[config.mk]
export PLATFORM = ihp-sg13g2
export DESIGN_NAME = wrr_grant_scheduler
export DESIGN_NICKNAME = d
export VERILOG_FILES = /design/src/rtl/wrr_pkg.sv /design/src/rtl/wrr_grant_scheduler_rr_pick.sv /design/src/rtl/wrr_grant_scheduler.sv
export SDC_FILE = /design/constraint.sdc
export NUM_CORES = 1
export LEC_CHECK = 0
export ABC_AREA = 1
export BUFFER_PORTS_ARGS = -buffer_cell sg13g2_buf_2
export CAP_MARGIN = 40
export CORE_MARGIN = 18
export CORE_UTILIZATION = 30
export CTS_CLUSTER_DIAMETER = 120
export DETAILED_ROUTE_END_ITERATION = 10
export SLEW_MARGIN = 20
export SYNTH_ARGS = -nofsm -noshare
export SYNTH_HDL_FRONTEND = slang
export SYNTH_HIERARCHICAL = 1
export SYNTH_SLANG_ARGS = --single-unit
[constraint.sdc]
create_clock -name clk -period 1.7 [get_ports clk]
set_input_delay 0 -clock clk [delete_from_list [all_inputs] [get_ports clk]]
set_output_delay 0 -clock clk [all_outputs]
set_load 0.01 [all_outputs]
[src/rtl/wrr_pkg.sv]
// wrr_pkg: shared state encoding, default sizes and quota helper for the WRR scheduler
package wrr_pkg;
  typedef enum logic [1:0] {IDLE, GRANT, GAP} state_t;
  localparam int DEF_N = 4;
  localparam int DEF_WEIGHT_W = 3;
  function automatic int eff_weight(input int w);
    return (w == 0) ? 1 : w;
  endfunction
endpackage

[src/rtl/wrr_grant_scheduler_rr_pick.sv]
// rr_pick: rotating priority encoder, first set req bit at or above ptr modulo N
module rr_pick #(
  parameter int N = 4,
  parameter int ID_W = 2
) (
  input  logic [N-1:0]    req,
  input  logic [ID_W-1:0] ptr,
  output logic            any,
  output logic [ID_W-1:0] win_id,
  output logic [N-1:0]    win_onehot
);
  always_comb begin
    any = |req;
    win_id = '0;
    // scan downward so the candidate closest to ptr is written last
    for (int k = N - 1; k >= 0; k--)
      win_id = req[(int'(ptr) + k) % N] ? ID_W'((int'(ptr) + k) % N) : win_id;
    win_onehot = any ? (N'(1) << win_id) : '0;
  end
endmodule

[src/rtl/wrr_grant_scheduler.sv]
// wrr_grant_scheduler: weighted round-robin grant of a single-beat port with one-cycle turnaround
module wrr_grant_scheduler
  import wrr_pkg::*;
#(
  parameter int N = DEF_N,
  parameter int WEIGHT_W = DEF_WEIGHT_W,
  parameter int ID_W = $clog2(N)
) (
  input  logic                  clk,
  input  logic                  rst,
  input  logic [N-1:0]          req,
  input  logic [N*WEIGHT_W-1:0] cfg_weight,
  input  logic                  beat_acc,
  output logic [N-1:0]          grant,
  output logic [ID_W-1:0]       grant_id,
  output logic                  busy
);
  state_t state;
  logic any, done;
  logic [ID_W-1:0] win_id, ptr;
  logic [N-1:0] win_onehot;
  logic [WEIGHT_W-1:0] beat_cnt, wt;

  rr_pick #(.N(N), .ID_W(ID_W)) u_pick (
    .req(req),
    .ptr(ptr),
    .any(any),
    .win_id(win_id),
    .win_onehot(win_onehot)
  );

  assign done = !req[grant_id] || (beat_acc && (beat_cnt + 1'b1) == wt);

  always_ff @(posedge clk) begin
    if (rst) begin
      state <= IDLE;
      ptr <= '0;
      beat_cnt <= '0;
      wt <= '0;
      grant <= '0;
      grant_id <= '0;
      busy <= 1'b0;
    end else begin
      case (state)
        IDLE, GAP: begin
          state <= any ? GRANT : IDLE;
          grant <= win_onehot;
          busy <= any;
          beat_cnt <= '0;
          if (any) begin
            grant_id <= win_id;
            wt <= WEIGHT_W'(eff_weight(int'(cfg_weight[int'(win_id)*WEIGHT_W +: WEIGHT_W])));
          end
        end
        GRANT: begin
          if (done) begin
            state <= GAP;
            grant <= '0;
            beat_cnt <= '0;
            ptr <= (grant_id == ID_W'(N - 1)) ? '0 : grant_id + 1'b1;
          end else
            beat_cnt <= beat_cnt + WEIGHT_W'(beat_acc);
        end
        default: begin
          state <= IDLE;
          grant <= '0;
          busy <= 1'b0;
        end
      endcase
    end
  end
endmodule

* Word level (Yosys, flattened, before mapping)
Cells that the tools add are included.
** Cells by class
- $add $sub $neg :: 6
- Multipliers :: 1
- Magnitude comparators :: 5
- Equal/unequal tests :: 5
- Shifts and indexed selects :: 2
- Mux-type cells :: 28
- Bitwise operators :: 3
- Reduce and logical (&&, ||, !) cells :: 13
** Operators with widths (number)
- 3-bit by 4-bit < comparator with 1-bit output (second input constant) :: 3
- 2-bit 2-to-1 mux :: 6
- 12-bit by 5-bit variable shift with 3-bit output :: 1
- 1-bit binary-select mux with 2-bit select :: 5
- 1-bit 2-to-1 mux :: 9
- 4-bit 2-to-1 mux :: 2
- 4-bit one-hot mux with 2 select lines :: 1
- 2-bit OR reduction :: 4
- 2-bit by 3-bit < comparator with 1-bit output (second input constant) :: 2
- 3-bit 2-to-1 mux :: 2
- 3-bit one-hot mux with 2 select lines :: 1
- 2-bit by 1-bit adder with 2-bit output (second input constant) :: 2
- 2-bit adder (second input constant) :: 2
- 2-bit equality test (second input constant) :: 2
- 2-bit by 2-bit multiplier with 4-bit output (second input constant) :: 1
- 2-bit one-hot mux with 2 select lines :: 1
- 2-bit AND reduction :: 2
- 4-bit OR reduction :: 1
- 1-bit by 2-bit << shifter with 4-bit output (first input constant) :: 1
- 3-bit by 1-bit adder with 3-bit output :: 1
- 3-bit by 1-bit adder with 3-bit output (second input constant) :: 1
- 1-bit bitwise AND (first input constant) :: 3
- 3-bit equality test :: 1
- 3-bit logical NOT :: 1
- 8 further kinds :: 8
** Storage, ports and cells
- Flip-flop bits (word level) :: 17
- Input port bits :: 19
- Output and inout port bits :: 7

* Depth between registers and ports, before layout
Gate-level depths: netlist of run 1.
- Word-level depth :: 14
- Mapped depth :: 16

* Hierarchy
Netlist of run 1, hierarchy kept.
** Modules (own cells, without submodules)
- wrr_grant_scheduler :: instances 1, cells an instance 125, area each 1776.3 µm², seq. area each 832.8 µm²
- rr_pick :: instances 1, cells an instance 57, area each 486.3 µm², seq. area each 0.0 µm²

* Worst setup path after synthesis of run 1
OpenSTA, ideal clock, no wires.
- Kind :: register to register
- Start :: register ptr[0]
- End :: register wt[0]
- Data arrival time :: 1.162 ns
- Required time :: 1.573 ns
- Slack :: 0.411 ns
- Cell stages (with the launch flop) :: 16
- Path buffers :: 2
- Cells stage by stage :: dfrbpq_1 > buf_8 > inv_4 > nand2_1 > nand2_1 > nor2_2 > nor2_2 > nand2_2 > nand2_2 > nand2_1 > nand2_2 > buf_1 > nor2_1 > nor2_1 > a221oi_1 > a21oi_1
** Between the ends
- Word-level cells in the longest chain between the ends :: 12
** Ends and longest elaborated chain
- start, declared :: line wrr_grant_scheduler.sv:20 : logic [ID_W-1:0] win_id, ptr;
- start signal, assigned :: line wrr_grant_scheduler.sv:60 : ptr <= (grant_id == ID_W'(N - 1)) ? '0 : grant_id + 1'b1;
- 2-bit adder :: line wrr_grant_scheduler_rr_pick.sv:17 : win_id = req[(int'(ptr) + k) % N] ? ID_W'((int'(ptr) + k) % N) : win_id;
- 1-bit binary-select mux with 2-bit select :: line wrr_grant_scheduler_rr_pick.sv:17
- 1-bit 2-to-1 mux (not written as such) (2 in series) :: line wrr_grant_scheduler_rr_pick.sv:17
- 2-bit 2-to-1 mux (3 in series) :: line wrr_grant_scheduler_rr_pick.sv:17
- 2-bit 2-to-1 mux * :: line wrr_grant_scheduler_rr_pick.sv:17
- named net win_id[0] :: line wrr_grant_scheduler.sv:20
- 2-bit by 2-bit multiplier with 4-bit output * :: line wrr_grant_scheduler.sv:52 : wt <= WEIGHT_W'(eff_weight(int'(cfg_weight[int'(win_id)*WEIGHT_W +: WEIGHT_W])));
- 12-bit by 5-bit variable shift with 3-bit output * :: line wrr_grant_scheduler.sv:52
- 3-bit logical NOT :: line wrr_pkg.sv:7 : return (w == 0) ? 1 : w;
- 3-bit 2-to-1 mux * :: line wrr_pkg.sv:7
- end signal, assigned :: line wrr_grant_scheduler.sv:52
- end, declared :: line wrr_grant_scheduler.sv:22 : logic [WEIGHT_W-1:0] beat_cnt, wt;
The timed path passes the listed nets; every way through them passes the cells marked *. The select of a mux whose other input is x is not followed.
A chain may end at the register's enable or synchronous reset.

* Worst setup path in the final report of run 1
Same ends and word-level chain as after synthesis.

==> results_dict.tcl, run 1 <==
set metrics [dict create \
    placement.setup.worst_slack_ns 0.234 \
    clkLatencyLatePin_ns 0.19 \
    synth-seq-area-share 0.368 \
    synthXorXnorAreaFrac 0.0449 \
    htree_num_levels 2 \
    place_area_sq_um 2590 \
    fp.dieArea_sq_um 15100 \
    p_leak_nw 287 \
    worst_hold_path_type "in2reg" \
    final-hold-violation-count 0 \
    detail-route-antenna-nets 0 \
    initialDrtViolationCount 31 \
    nets 251 \
    setup-tns-final_ns 0 \
    finalSetupViolCount 0 \
    post_layout_nonfiller_instances 233 \
    cts_inserted_buffers 5 \
    report.final.slew_viol_count 0 \
    routed-wl-metal3_microns 2040 \
    rsz0062_at_grt "no" \
    cp_data_required_time_ns 1.78 \
    start_util 0.315 \
    detail_route.wirelength.metal2_microns 2270 \
    post-route-cell-area_sq_um 2700 \
    crit_path_max_fanout 8 \
    netlist_area_sq_um 2260 \
    die_height_microns 123 \
    placed_cells_incl_taps 224 \
    layout.core_utilization 0.376 \
    routedWlPerCell_microns 18.9 \
    timing.critical_path.arrival_ns 1.58 \
    tritoncts "built" \
    cts_resized 0 \
    grt_start_max_net_pins 9 \
    worstSetupStartpointType "flip-flop" \
    setup.reg_to_reg.worst_slack_ns 0.20 \
    first_pass_grt_wire_length_microns 7130 \
    max_cap_violations 0 \
    holdWs_ns 0.0860 \
    drive_gt1_frac 0.210 \
    clock-sinks 17 \
    worst_slew_pin_slew_ns 0.341 \
    post-cts-setup-buffers 0 \
    flop_and_latch_count_out_of_synthesis 17 \
    route.vias.total 1249 \
    num_tap_cells 0 \
    synth_simple_gate_area_share 0.347 \
    hold_buffers 1 \
    syn_inst 182 \
    min_period_ns 1.50 \
    cts_buffer_depth 2 \
    gp_congestion 0.516 \
    totalWireLength_microns 4400 \
    synth_area_per_cell_sq_um 12.4 \
    synth_compound_gate_area_share 0.156 \
    synth_comb_area_leader "simple AND/OR/NAND/NOR gates" \
    drc 0 \
    status "finished clean" \
    power_mw 1.28 \
    core_region_area_sq_um 7190 \
    layout_worst_path_cycle_share 0.882 \
    dieWidth_microns 123 \
    metal4WireLength_microns 87 \
    viasPerCell 5.36 \
    num_io_pins 26 \
    gr-total-overflow 0 \
    placement.io_buffers 25 \
    antennaDiodeCount 0 \
    floorplan.rows 22 \
    detailedRoute.firstPassIterationCount 4 \
    antenna_found_initial 0 \
    clockRootBuffer "sg13g2_buf_4" \
    critical_path_class "reg2reg" \
    number_of_global_route_vias_before_repair 1241 \
    synthesis.yosys.warnings 4 \
    fmaxAchievable_mhz 667 \
    post-route-worst-setup-slack_ns 0.201 \
    fin_skew_ns 0.0103 \
    timing.critical_path.to_type "flip-flop" \
    place.detailed.hpwl_microns 3530 \
    cts.clk_slew.worst_paths_ns 0.05 \
    drv_fanout 0 \
    post_synth_num_cell_types 23 \
    grtUsageTotal 0.0412 \
    worst_ir_drop_vdd_mv 4.91 \
    muxShareOfSynthArea 0 \
    slew_headroom 0.864 \
    p_per_area_nw_per_um2 474 \
    syn_to_final_growth_pct 19.2 \
]
-- registers in the layout (all words and copies together), names as in the netlist --
| register | flops |
|---|---|
| busy | 1 |
| ptr | 2 |
| grant | 4 |
| beat_cnt | 3 |
| grant_id | 2 |
| state | 2 |
| wt | 3 |
-- Yosys cell counts --
cell type / instances / area, sq um
sg13g2_a21oi_1: 24 / 218
sg13g2_a221oi_1: 1 / 14.5
sg13g2_a22oi_1: 1 / 10.8
sg13g2_buf_1: 2 / 14.5
sg13g2_buf_2: 2 / 18.1
sg13g2_buf_8: 1 / 23.6
sg13g2_dfrbpq_1: 17 / 833
sg13g2_inv_1: 20 / 109
sg13g2_inv_2: 1 / 7.26
sg13g2_inv_4: 1 / 10.9
sg13g2_nand2_1: 43 / 312
sg13g2_nand2_2: 10 / 109
sg13g2_nand2b_1: 3 / 27.2
sg13g2_nand3_1: 11 / 99.8
sg13g2_nand4_1: 7 / 76.2
sg13g2_nor2_1: 10 / 72.6
sg13g2_nor2_2: 5 / 54.4
sg13g2_nor2b_1: 1 / 9.07
sg13g2_nor2b_2: 2 / 25.4
sg13g2_o21ai_1: 12 / 109
sg13g2_tiehi: 1 / 7.26
sg13g2_xnor2_1: 5 / 72.6
sg13g2_xor2_1: 2 / 29.0
-- critical path: stages, from the launching register on --
cell and delay, ns:
sg13g2_dfrbpq_1 0.29, sg13g2_inv_4 0.08, sg13g2_nand2_2 0.04, sg13g2_nand2_1 0.05, sg13g2_nand2_1 0.06, sg13g2_nand2_1 0.07, sg13g2_nand2_2 0.06, sg13g2_nand2_2 0.05
sg13g2_nand2_1 0.05, sg13g2_nand2_2 0.12, sg13g2_buf_1 0.17, sg13g2_nor2_1 0.09, sg13g2_nor2_1 0.04, sg13g2_a221oi_1 0.14, sg13g2_a21oi_1 0.08
-- power by group --
group	internal (mW)	total, mW	switching, mW
registers	0.620	0.654	0.0339
clock network	0.113	0.215	0.101
logic	0.158	0.412	0.254
total	0.891	1.28	0.388
-- final timing paths --
| kind | from | end | cells after the start |
|---|---|---|---|
| hold / removal | beat_acc | beat_cnt[0] | 4 |
| setup reg to reg | ptr[0] | wt[0] | 14 |
| setup / recovery | ptr[0] | wt[0] | 14 |
| hold reg to reg | grant[3] | grant[3] | 2 |
-- cells by family after synthesis --
kind of cell	count (synthesis)
AND/OR/NAND/NOR	92
other	1
AO/OA/AOI/OAI	38
flip-flops	17
XOR/XNOR	7
buffers and inverters	27
-- layer usage --
metal / share of wire / GRT usage
Metal3: 0.46 / 0.0631
Metal5: 0 / 0
Metal2: 0.52 / 0.107
Metal4: 0.020 / 0
-- cell type report --
type,instances,area [sq um]
tie,17,123
clock inverter,3,16.3
timing repair buffer,32,287
inverter,22,127
multi-input combinational,137,1240
sequential,17,833
clock buffer,5,72.6
fill,491,4490
-- layout by cell type (no fill, tap or decap), types with 2 or more instances in the layout --
| cell type | instances |
|---|---|
| sg13g2_buf_1 | 6 |
| sg13g2_xor2_1 | 2 |
| sg13g2_nor2_1 | 10 |
| sg13g2_nand4_1 | 7 |
| sg13g2_xnor2_1 | 5 |
| sg13g2_nor2_2 | 5 |
| sg13g2_nand2_2 | 10 |
| sg13g2_buf_2 | 25 |
| sg13g2_dfrbpq_1 | 17 |
| sg13g2_a21oi_1 | 24 |
| sg13g2_o21ai_1 | 12 |
| sg13g2_buf_4 | 5 |
| sg13g2_nand3_1 | 11 |
| sg13g2_nor2b_2 | 2 |
| sg13g2_nand2_1 | 43 |
| sg13g2_tiehi | 17 |
| sg13g2_nand2b_1 | 3 |
| sg13g2_inv_1 | 23 |
Note: power is estimated with default switching activity, not from simulation.
==> run 2, diff against run 1 <==
- CELL_PAD_IN_SITES_DETAIL_PLACEMENT: not set -> 1
- CELL_PAD_IN_SITES_GLOBAL_PLACEMENT: not set -> 2
- CORE_UTILIZATION: 30 -> 34
- PLACE_DENSITY_LB_ADDON: not set -> 0.1
==> run 2 against run 1 <==
Compared with the run above:
- global-route usage up 1.2 points
- critical path depth is the same
- non-clock buffer count unchanged
- first-iteration DRC count rose by 110%
- via count increased by 0.56%
- highest routed layer unchanged
- fmax increased by 1.8%
==> results_dict.tcl, run 2 (synthesis results as in run 1) <==
set metrics [dict create \
    report.final.slew_viol_count 0 \
    htree_num_levels 2 \
    setup.reg_to_reg.worst_slack_ns 0.23 \
    nets 251 \
    holdWs_ns 0.0853 \
    setup-tns-final_ns 0 \
    min-delay-start "beat_acc" \
    placement.io_buffers 25 \
    tritoncts "built" \
    max_cap_violations 0 \
    drive_gt1_frac 0.215 \
    cts_buffer_depth 2 \
    grtUsageTotal 0.0530 \
    worst_slew_pin_slew_ns 0.330 \
    timing.rr.end "wt[0]" \
    mostFrequentLayoutCells "sg13g2_nand2_1 (43), sg13g2_buf_2 (25), sg13g2_a21oi_1 (24)" \
    grt_start_max_net_pins 9 \
    hold_path_depth 4 \
    top_regs "grant x4, beat_cnt x3, wt x3" \
    status "finished clean" \
    power_mw 1.29 \
    route.vias.total 1256 \
    p_leak_nw 220 \
    start_util 0.351 \
    fin_skew_ns 0.00873 \
    fp.dieArea_sq_um 13800 \
    post_layout_nonfiller_instances 233 \
    layout.core_utilization 0.419 \
    placed_cells_incl_taps 224 \
    num_io_pins 26 \
    detail-route-antenna-nets 0 \
    worstSetupStartpointType "flip-flop" \
    gp_congestion 0.574 \
    worst_hold_path_type "in2reg" \
    drv_fanout 0 \
    gr-total-overflow 0 \
    cts_inserted_buffers 5 \
    timing.reg2reg.worst_path_depth 14 \
    crit_path_max_fanout 8 \
    place.detailed.hpwl_microns 4050 \
    die_height_microns 118 \
    max_flop_register "grant" \
    post-route-cell-area_sq_um 2700 \
    drc 0 \
    timing.critical_path.arrival_ns 1.54 \
    cts.clk_slew.worst_paths_ns 0.05 \
    detail_route.wirelength.metal2_microns 2570 \
    p_per_area_nw_per_um2 478 \
    floorplan.rows 21 \
    clkLatencyLatePin_ns 0.19 \
    worst_hold_endpoint "beat_cnt[0]" \
    antenna_found_initial 0 \
    finalSetupViolCount 0 \
    num_tap_cells 0 \
    placement.setup.worst_slack_ns 0.184 \
    fmaxAchievable_mhz 679 \
    initialDrtViolationCount 64 \
    largest_register_ffs 4 \
    dieWidth_microns 118 \
    number_of_global_route_vias_before_repair 1374 \
    post-route-worst-setup-slack_ns 0.228 \
    clockRootBuffer "sg13g2_buf_4" \
    slew_headroom 0.868 \
    detailedRoute.firstPassIterationCount 4 \
    first_pass_grt_wire_length_microns 8260 \
    antennaDiodeCount 0 \
    cp_data_required_time_ns 1.77 \
    critical_path_class "reg2reg" \
    core_region_area_sq_um 6440 \
    totalWireLength_microns 4900 \
    clock-sinks 17 \
    metal4WireLength_microns 74 \
    syn_to_final_growth_pct 19.3 \
    timing.critical_path.to_type "flip-flop" \
    routed-wl-metal3_microns 2260 \
    layout_worst_path_cycle_share 0.866 \
    worstReg2RegStart "ptr[1]" \
    worst_ir_drop_vdd_mv 5.89 \
    viasPerCell 5.39 \
    rsz0062_at_grt "no" \
    final-hold-violation-count 0 \
    layout_commonest_cell "sg13g2_nand2_1" \
    routedWlPerCell_microns 21.0 \
    place_area_sq_um 2590 \
    min_period_ns 1.47 \
]
## run 2: how the worst max path moves through the flow
stage,start,endpoint
after global routing,ptr[1],wt[0]
final,ptr[1],wt[0]
after floorplan,ptr[0],wt[0]
after detailed placement,ptr[0],wt[0]
after global placement,ptr[0],wt[0]
after CTS,ptr[0],wt[0]
## run 2: routing by layer
layer	vias to the layer above	share of wire	GRT usage
Metal4	0	0.015	0
Metal3	10	0.46	0.0839
Metal2	557	0.52	0.135
Metal1	689	-	-
Metal5	-	0	0
## run 2: layout make-up
cell class	count	area [sq um]
clock buffer	5	72.6
fill	505	3740
multi-input combinational	137	1240
timing repair buffer	32	287
sequential	17	835
inverter	22	127
clock inverter	3	16.3
tie	17	123
## run 2: timing repair
action,4_1_cts,5_1_grt
setup buffers,0,0
setup endpoints to repair,0,3
hold buffers,1,0
hold endpoints to repair,2,0
resized for setup,0,1
## run 2: power breakdown
part	total [mW]	internal, mW	switching, mW
sequential	0.656	0.621	0.0351
combinational	0.415	0.158	0.257
clock	0.219	0.113	0.105
total	1.29	0.892	0.397
## run 2: worst max-delay path, stage by stage, from the launching register on
cell             delay, ns
sg13g2_dfrbpq_1       0.24
sg13g2_inv_1          0.10
sg13g2_nand3_1        0.06
sg13g2_nand2_1        0.08
sg13g2_nor2_2         0.08
sg13g2_nand2_2        0.07
sg13g2_nand2_2        0.04
sg13g2_nand2_1        0.06
sg13g2_nand2_2        0.09
sg13g2_buf_1          0.17
sg13g2_a21oi_1        0.10
sg13g2_o21ai_1        0.06
sg13g2_nand2_1        0.09
sg13g2_nand2_1        0.05
sg13g2_a21oi_1        0.06
==> run 3, diff against run 2 <==
- SETUP_SLACK_MARGIN: not set -> 0.4
==> run 3 against run 2 <==
Compared with the run above:
- clock power is essentially flat
- first-iteration DRC count shrank 6.3%
- worst setup slack gained 0.14 ns
- global-route usage grew 0.17 points
- die area is the same
- non-clock buffer count grew 16
- register-to-register slack gained 0.14 ns
- clock skew shrank 0.0014 ns
==> results_dict.tcl, run 3 (synthesis results as in run 1) <==
set metrics [dict create \
    status "finished clean" \
    route.vias.total 1325 \
    totalWireLength_microns 5280 \
    layout_worst_path_cycle_share 0.781 \
    pwr-share-seq 0.459 \
    worst_hold_path_type "in2reg" \
    fin_skew_ns 0.00733 \
    timing.critical_path.slowest_stage_cell "sg13g2_dfrbpq_2" \
    crit_path_cell_trace "buf_2 > nand2_2 > nand2_2 > nor2_2 > nor2_2 > nand2_2 > nand3_1 > nand2_2 > buf_8 > buf_2 > nor2_2 > nand2_2 > a21oi_1" \
    gp_congestion 0.574 \
    p_per_area_nw_per_um2 482 \
    placed_cells_incl_taps 224 \
    viasPerCell 5.32 \
    worst_setup_path_startpoint "ptr[0]" \
    clkLatencyLatePin_ns 0.19 \
    drv_fanout 0 \
    crit_path_max_fanout 7 \
    layout_commonest_cell "sg13g2_nand2_1" \
    cts_inserted_buffers 5 \
    cell_repeated_most_along_the_worst_path "sg13g2_nand2_2" \
    cell_internal_pwr_mw 0.978 \
    detail-route-antenna-nets 0 \
    report.final.slew_viol_count 0 \
    drive_gt1_frac 0.325 \
    mostFrequentLayoutCells "sg13g2_nand2_1 (28), sg13g2_buf_2 (27), sg13g2_nand2_2 (25)" \
    antennaDiodeCount 0 \
    netSwitchingPower_mw 0.456 \
    grtUsageTotal 0.0547 \
    finalSetupViolCount 0 \
    timing.reg2reg.worst_path_depth 13 \
    start_util 0.351 \
    nets 267 \
    final-hold-violation-count 0 \
    cts.clk_slew.worst_paths_ns 0.04 \
    power.share.combinational 0.389 \
    number_of_global_route_vias_before_repair 1421 \
    core_region_area_sq_um 6440 \
    syn_to_final_growth_pct 31.4 \
    setup.reg_to_reg.worst_slack_ns 0.37 \
    drc 0 \
    p_clk_frac 0.151 \
    worstSetupStartpointType "flip-flop" \
    detailedRoute.firstPassIterationCount 4 \
    p_sw_frac 0.318 \
    placement.setup.worst_slack_ns 0.184 \
    layout.core_utilization 0.462 \
    min-delay-start "beat_acc" \
    die_height_microns 118 \
    cp_data_required_time_ns 1.77 \
    worst_slew_pin_slew_ns 0.320 \
    initialDrtViolationCount 60 \
    cts_buffer_depth 2 \
    post_layout_nonfiller_instances 249 \
    placement.io_buffers 25 \
    htree_num_levels 2 \
    worstReg2RegStart "ptr[0]" \
    p_leak_nw 204 \
    num_tap_cells 0 \
    fmaxAchievable_mhz 753 \
    top_regs "grant x4, beat_cnt x3, wt x3" \
    rsz0062_at_grt "yes" \
    tritoncts "built" \
    timing.critical_path.arrival_ns 1.39 \
    clockRootBuffer "sg13g2_buf_4" \
    clock-sinks 17 \
    antenna_found_initial 0 \
    slew_headroom 0.872 \
    min_period_ns 1.33 \
    timing.critical_path.to "grant[0]" \
    timing.rr.end "grant[0]" \
    grt_start_max_net_pins 9 \
    max_cap_violations 0 \
    timing.critical_path.to_type "flip-flop" \
    critical_path_class "reg2reg" \
    cp_peak_stage_delay_ns 0.26 \
    routedWlPerCell_microns 21.2 \
    first_pass_grt_wire_length_microns 8470 \
    place.detailed.hpwl_microns 4050 \
    worst_ir_drop_vdd_mv 6.21 \
    dieWidth_microns 118 \
    num_io_pins 26 \
    floorplan.rows 21 \
    gr-total-overflow 0 \
    max_flop_register "grant" \
    post-route-worst-setup-slack_ns 0.372 \
    largest_register_ffs 4 \
    fp.dieArea_sq_um 13800 \
    setup-tns-final_ns 0 \
]
## run 3: cell count changes in the layout (fill, tap and decap cells not counted), sizes merged
cell / change
buf: +16
## run 3: layout make-up
type	instances	area, sq um
Tie cell	17	123
Sequential cell	17	836
Clock buffer	5	72.6
Inverter	22	132
Timing Repair Buffer	48	455
Fill cell	499	3470
Clock inverter	3	16.3
Multi-Input combinational cell	137	1340
## run 3: critical path, delay by kind of cell (launching register included)
kind            cells  cell delay (ns)
simple gates        9             0.57
buf+inv             3             0.30
flops               1             0.26
compound gates      1             0.08
## run 3: worst min path at each step
stage / depth (start not counted) / endpoint / slack (ns)
global placement: 2 / grant[0] / 0.14
detailed placement: 2 / grant[3] / 0.14
finish: 4 / beat_cnt[0] / 0.09
global route: 4 / beat_cnt[0] / 0.1
floorplan: 3 / beat_cnt[0] / 0.17
CTS: 4 / beat_cnt[0] / 0.08
## run 3: power groups by stage
stage / Clock, mW / Combinational, mW / Sequential [mW]
finish: 0.217 / 0.559 / 0.658
global route: 0.245 / 0.620 / 0.664
CTS: 0.229 / 0.502 / 0.659
detailed placement: 0 / 0.417 / 0.662
global placement: 0 / 0.407 / 0.660
floorplan: 0 / 0.311 / 0.656
## run 3: repair_timing
action	in CTS	in global routing
endpoints found under the setup margin	3	8
setup buffers	9	7
hold buffers	1	0
pin swaps	11	15
gates resized for setup	20	16
hold endpoints to repair	2	0
## run 3: metal layers
layer | global-route usage | vias up | wire, microns
Metal1 | - | 721 | -
Metal2 | 0.140 | 587 | 2860
Metal3 | 0.0859 | 17 | 2320
Metal4 | 0 | 0 | 102
Metal5 | 0 | - | 0
## run 3: per-stage QoR
stage | total power [mW] | hold slack (ns) | instance area [sq um]
global placement | 1.07 | 0.138 | 2590
global route | 1.53 | 0.100 | 2970
detailed placement | 1.08 | 0.139 | 2590
floorplan | 0.966 | 0.174 | 2380
finish | 1.43 | 0.0876 | 2970
CTS | 1.39 | 0.0821 | 2860
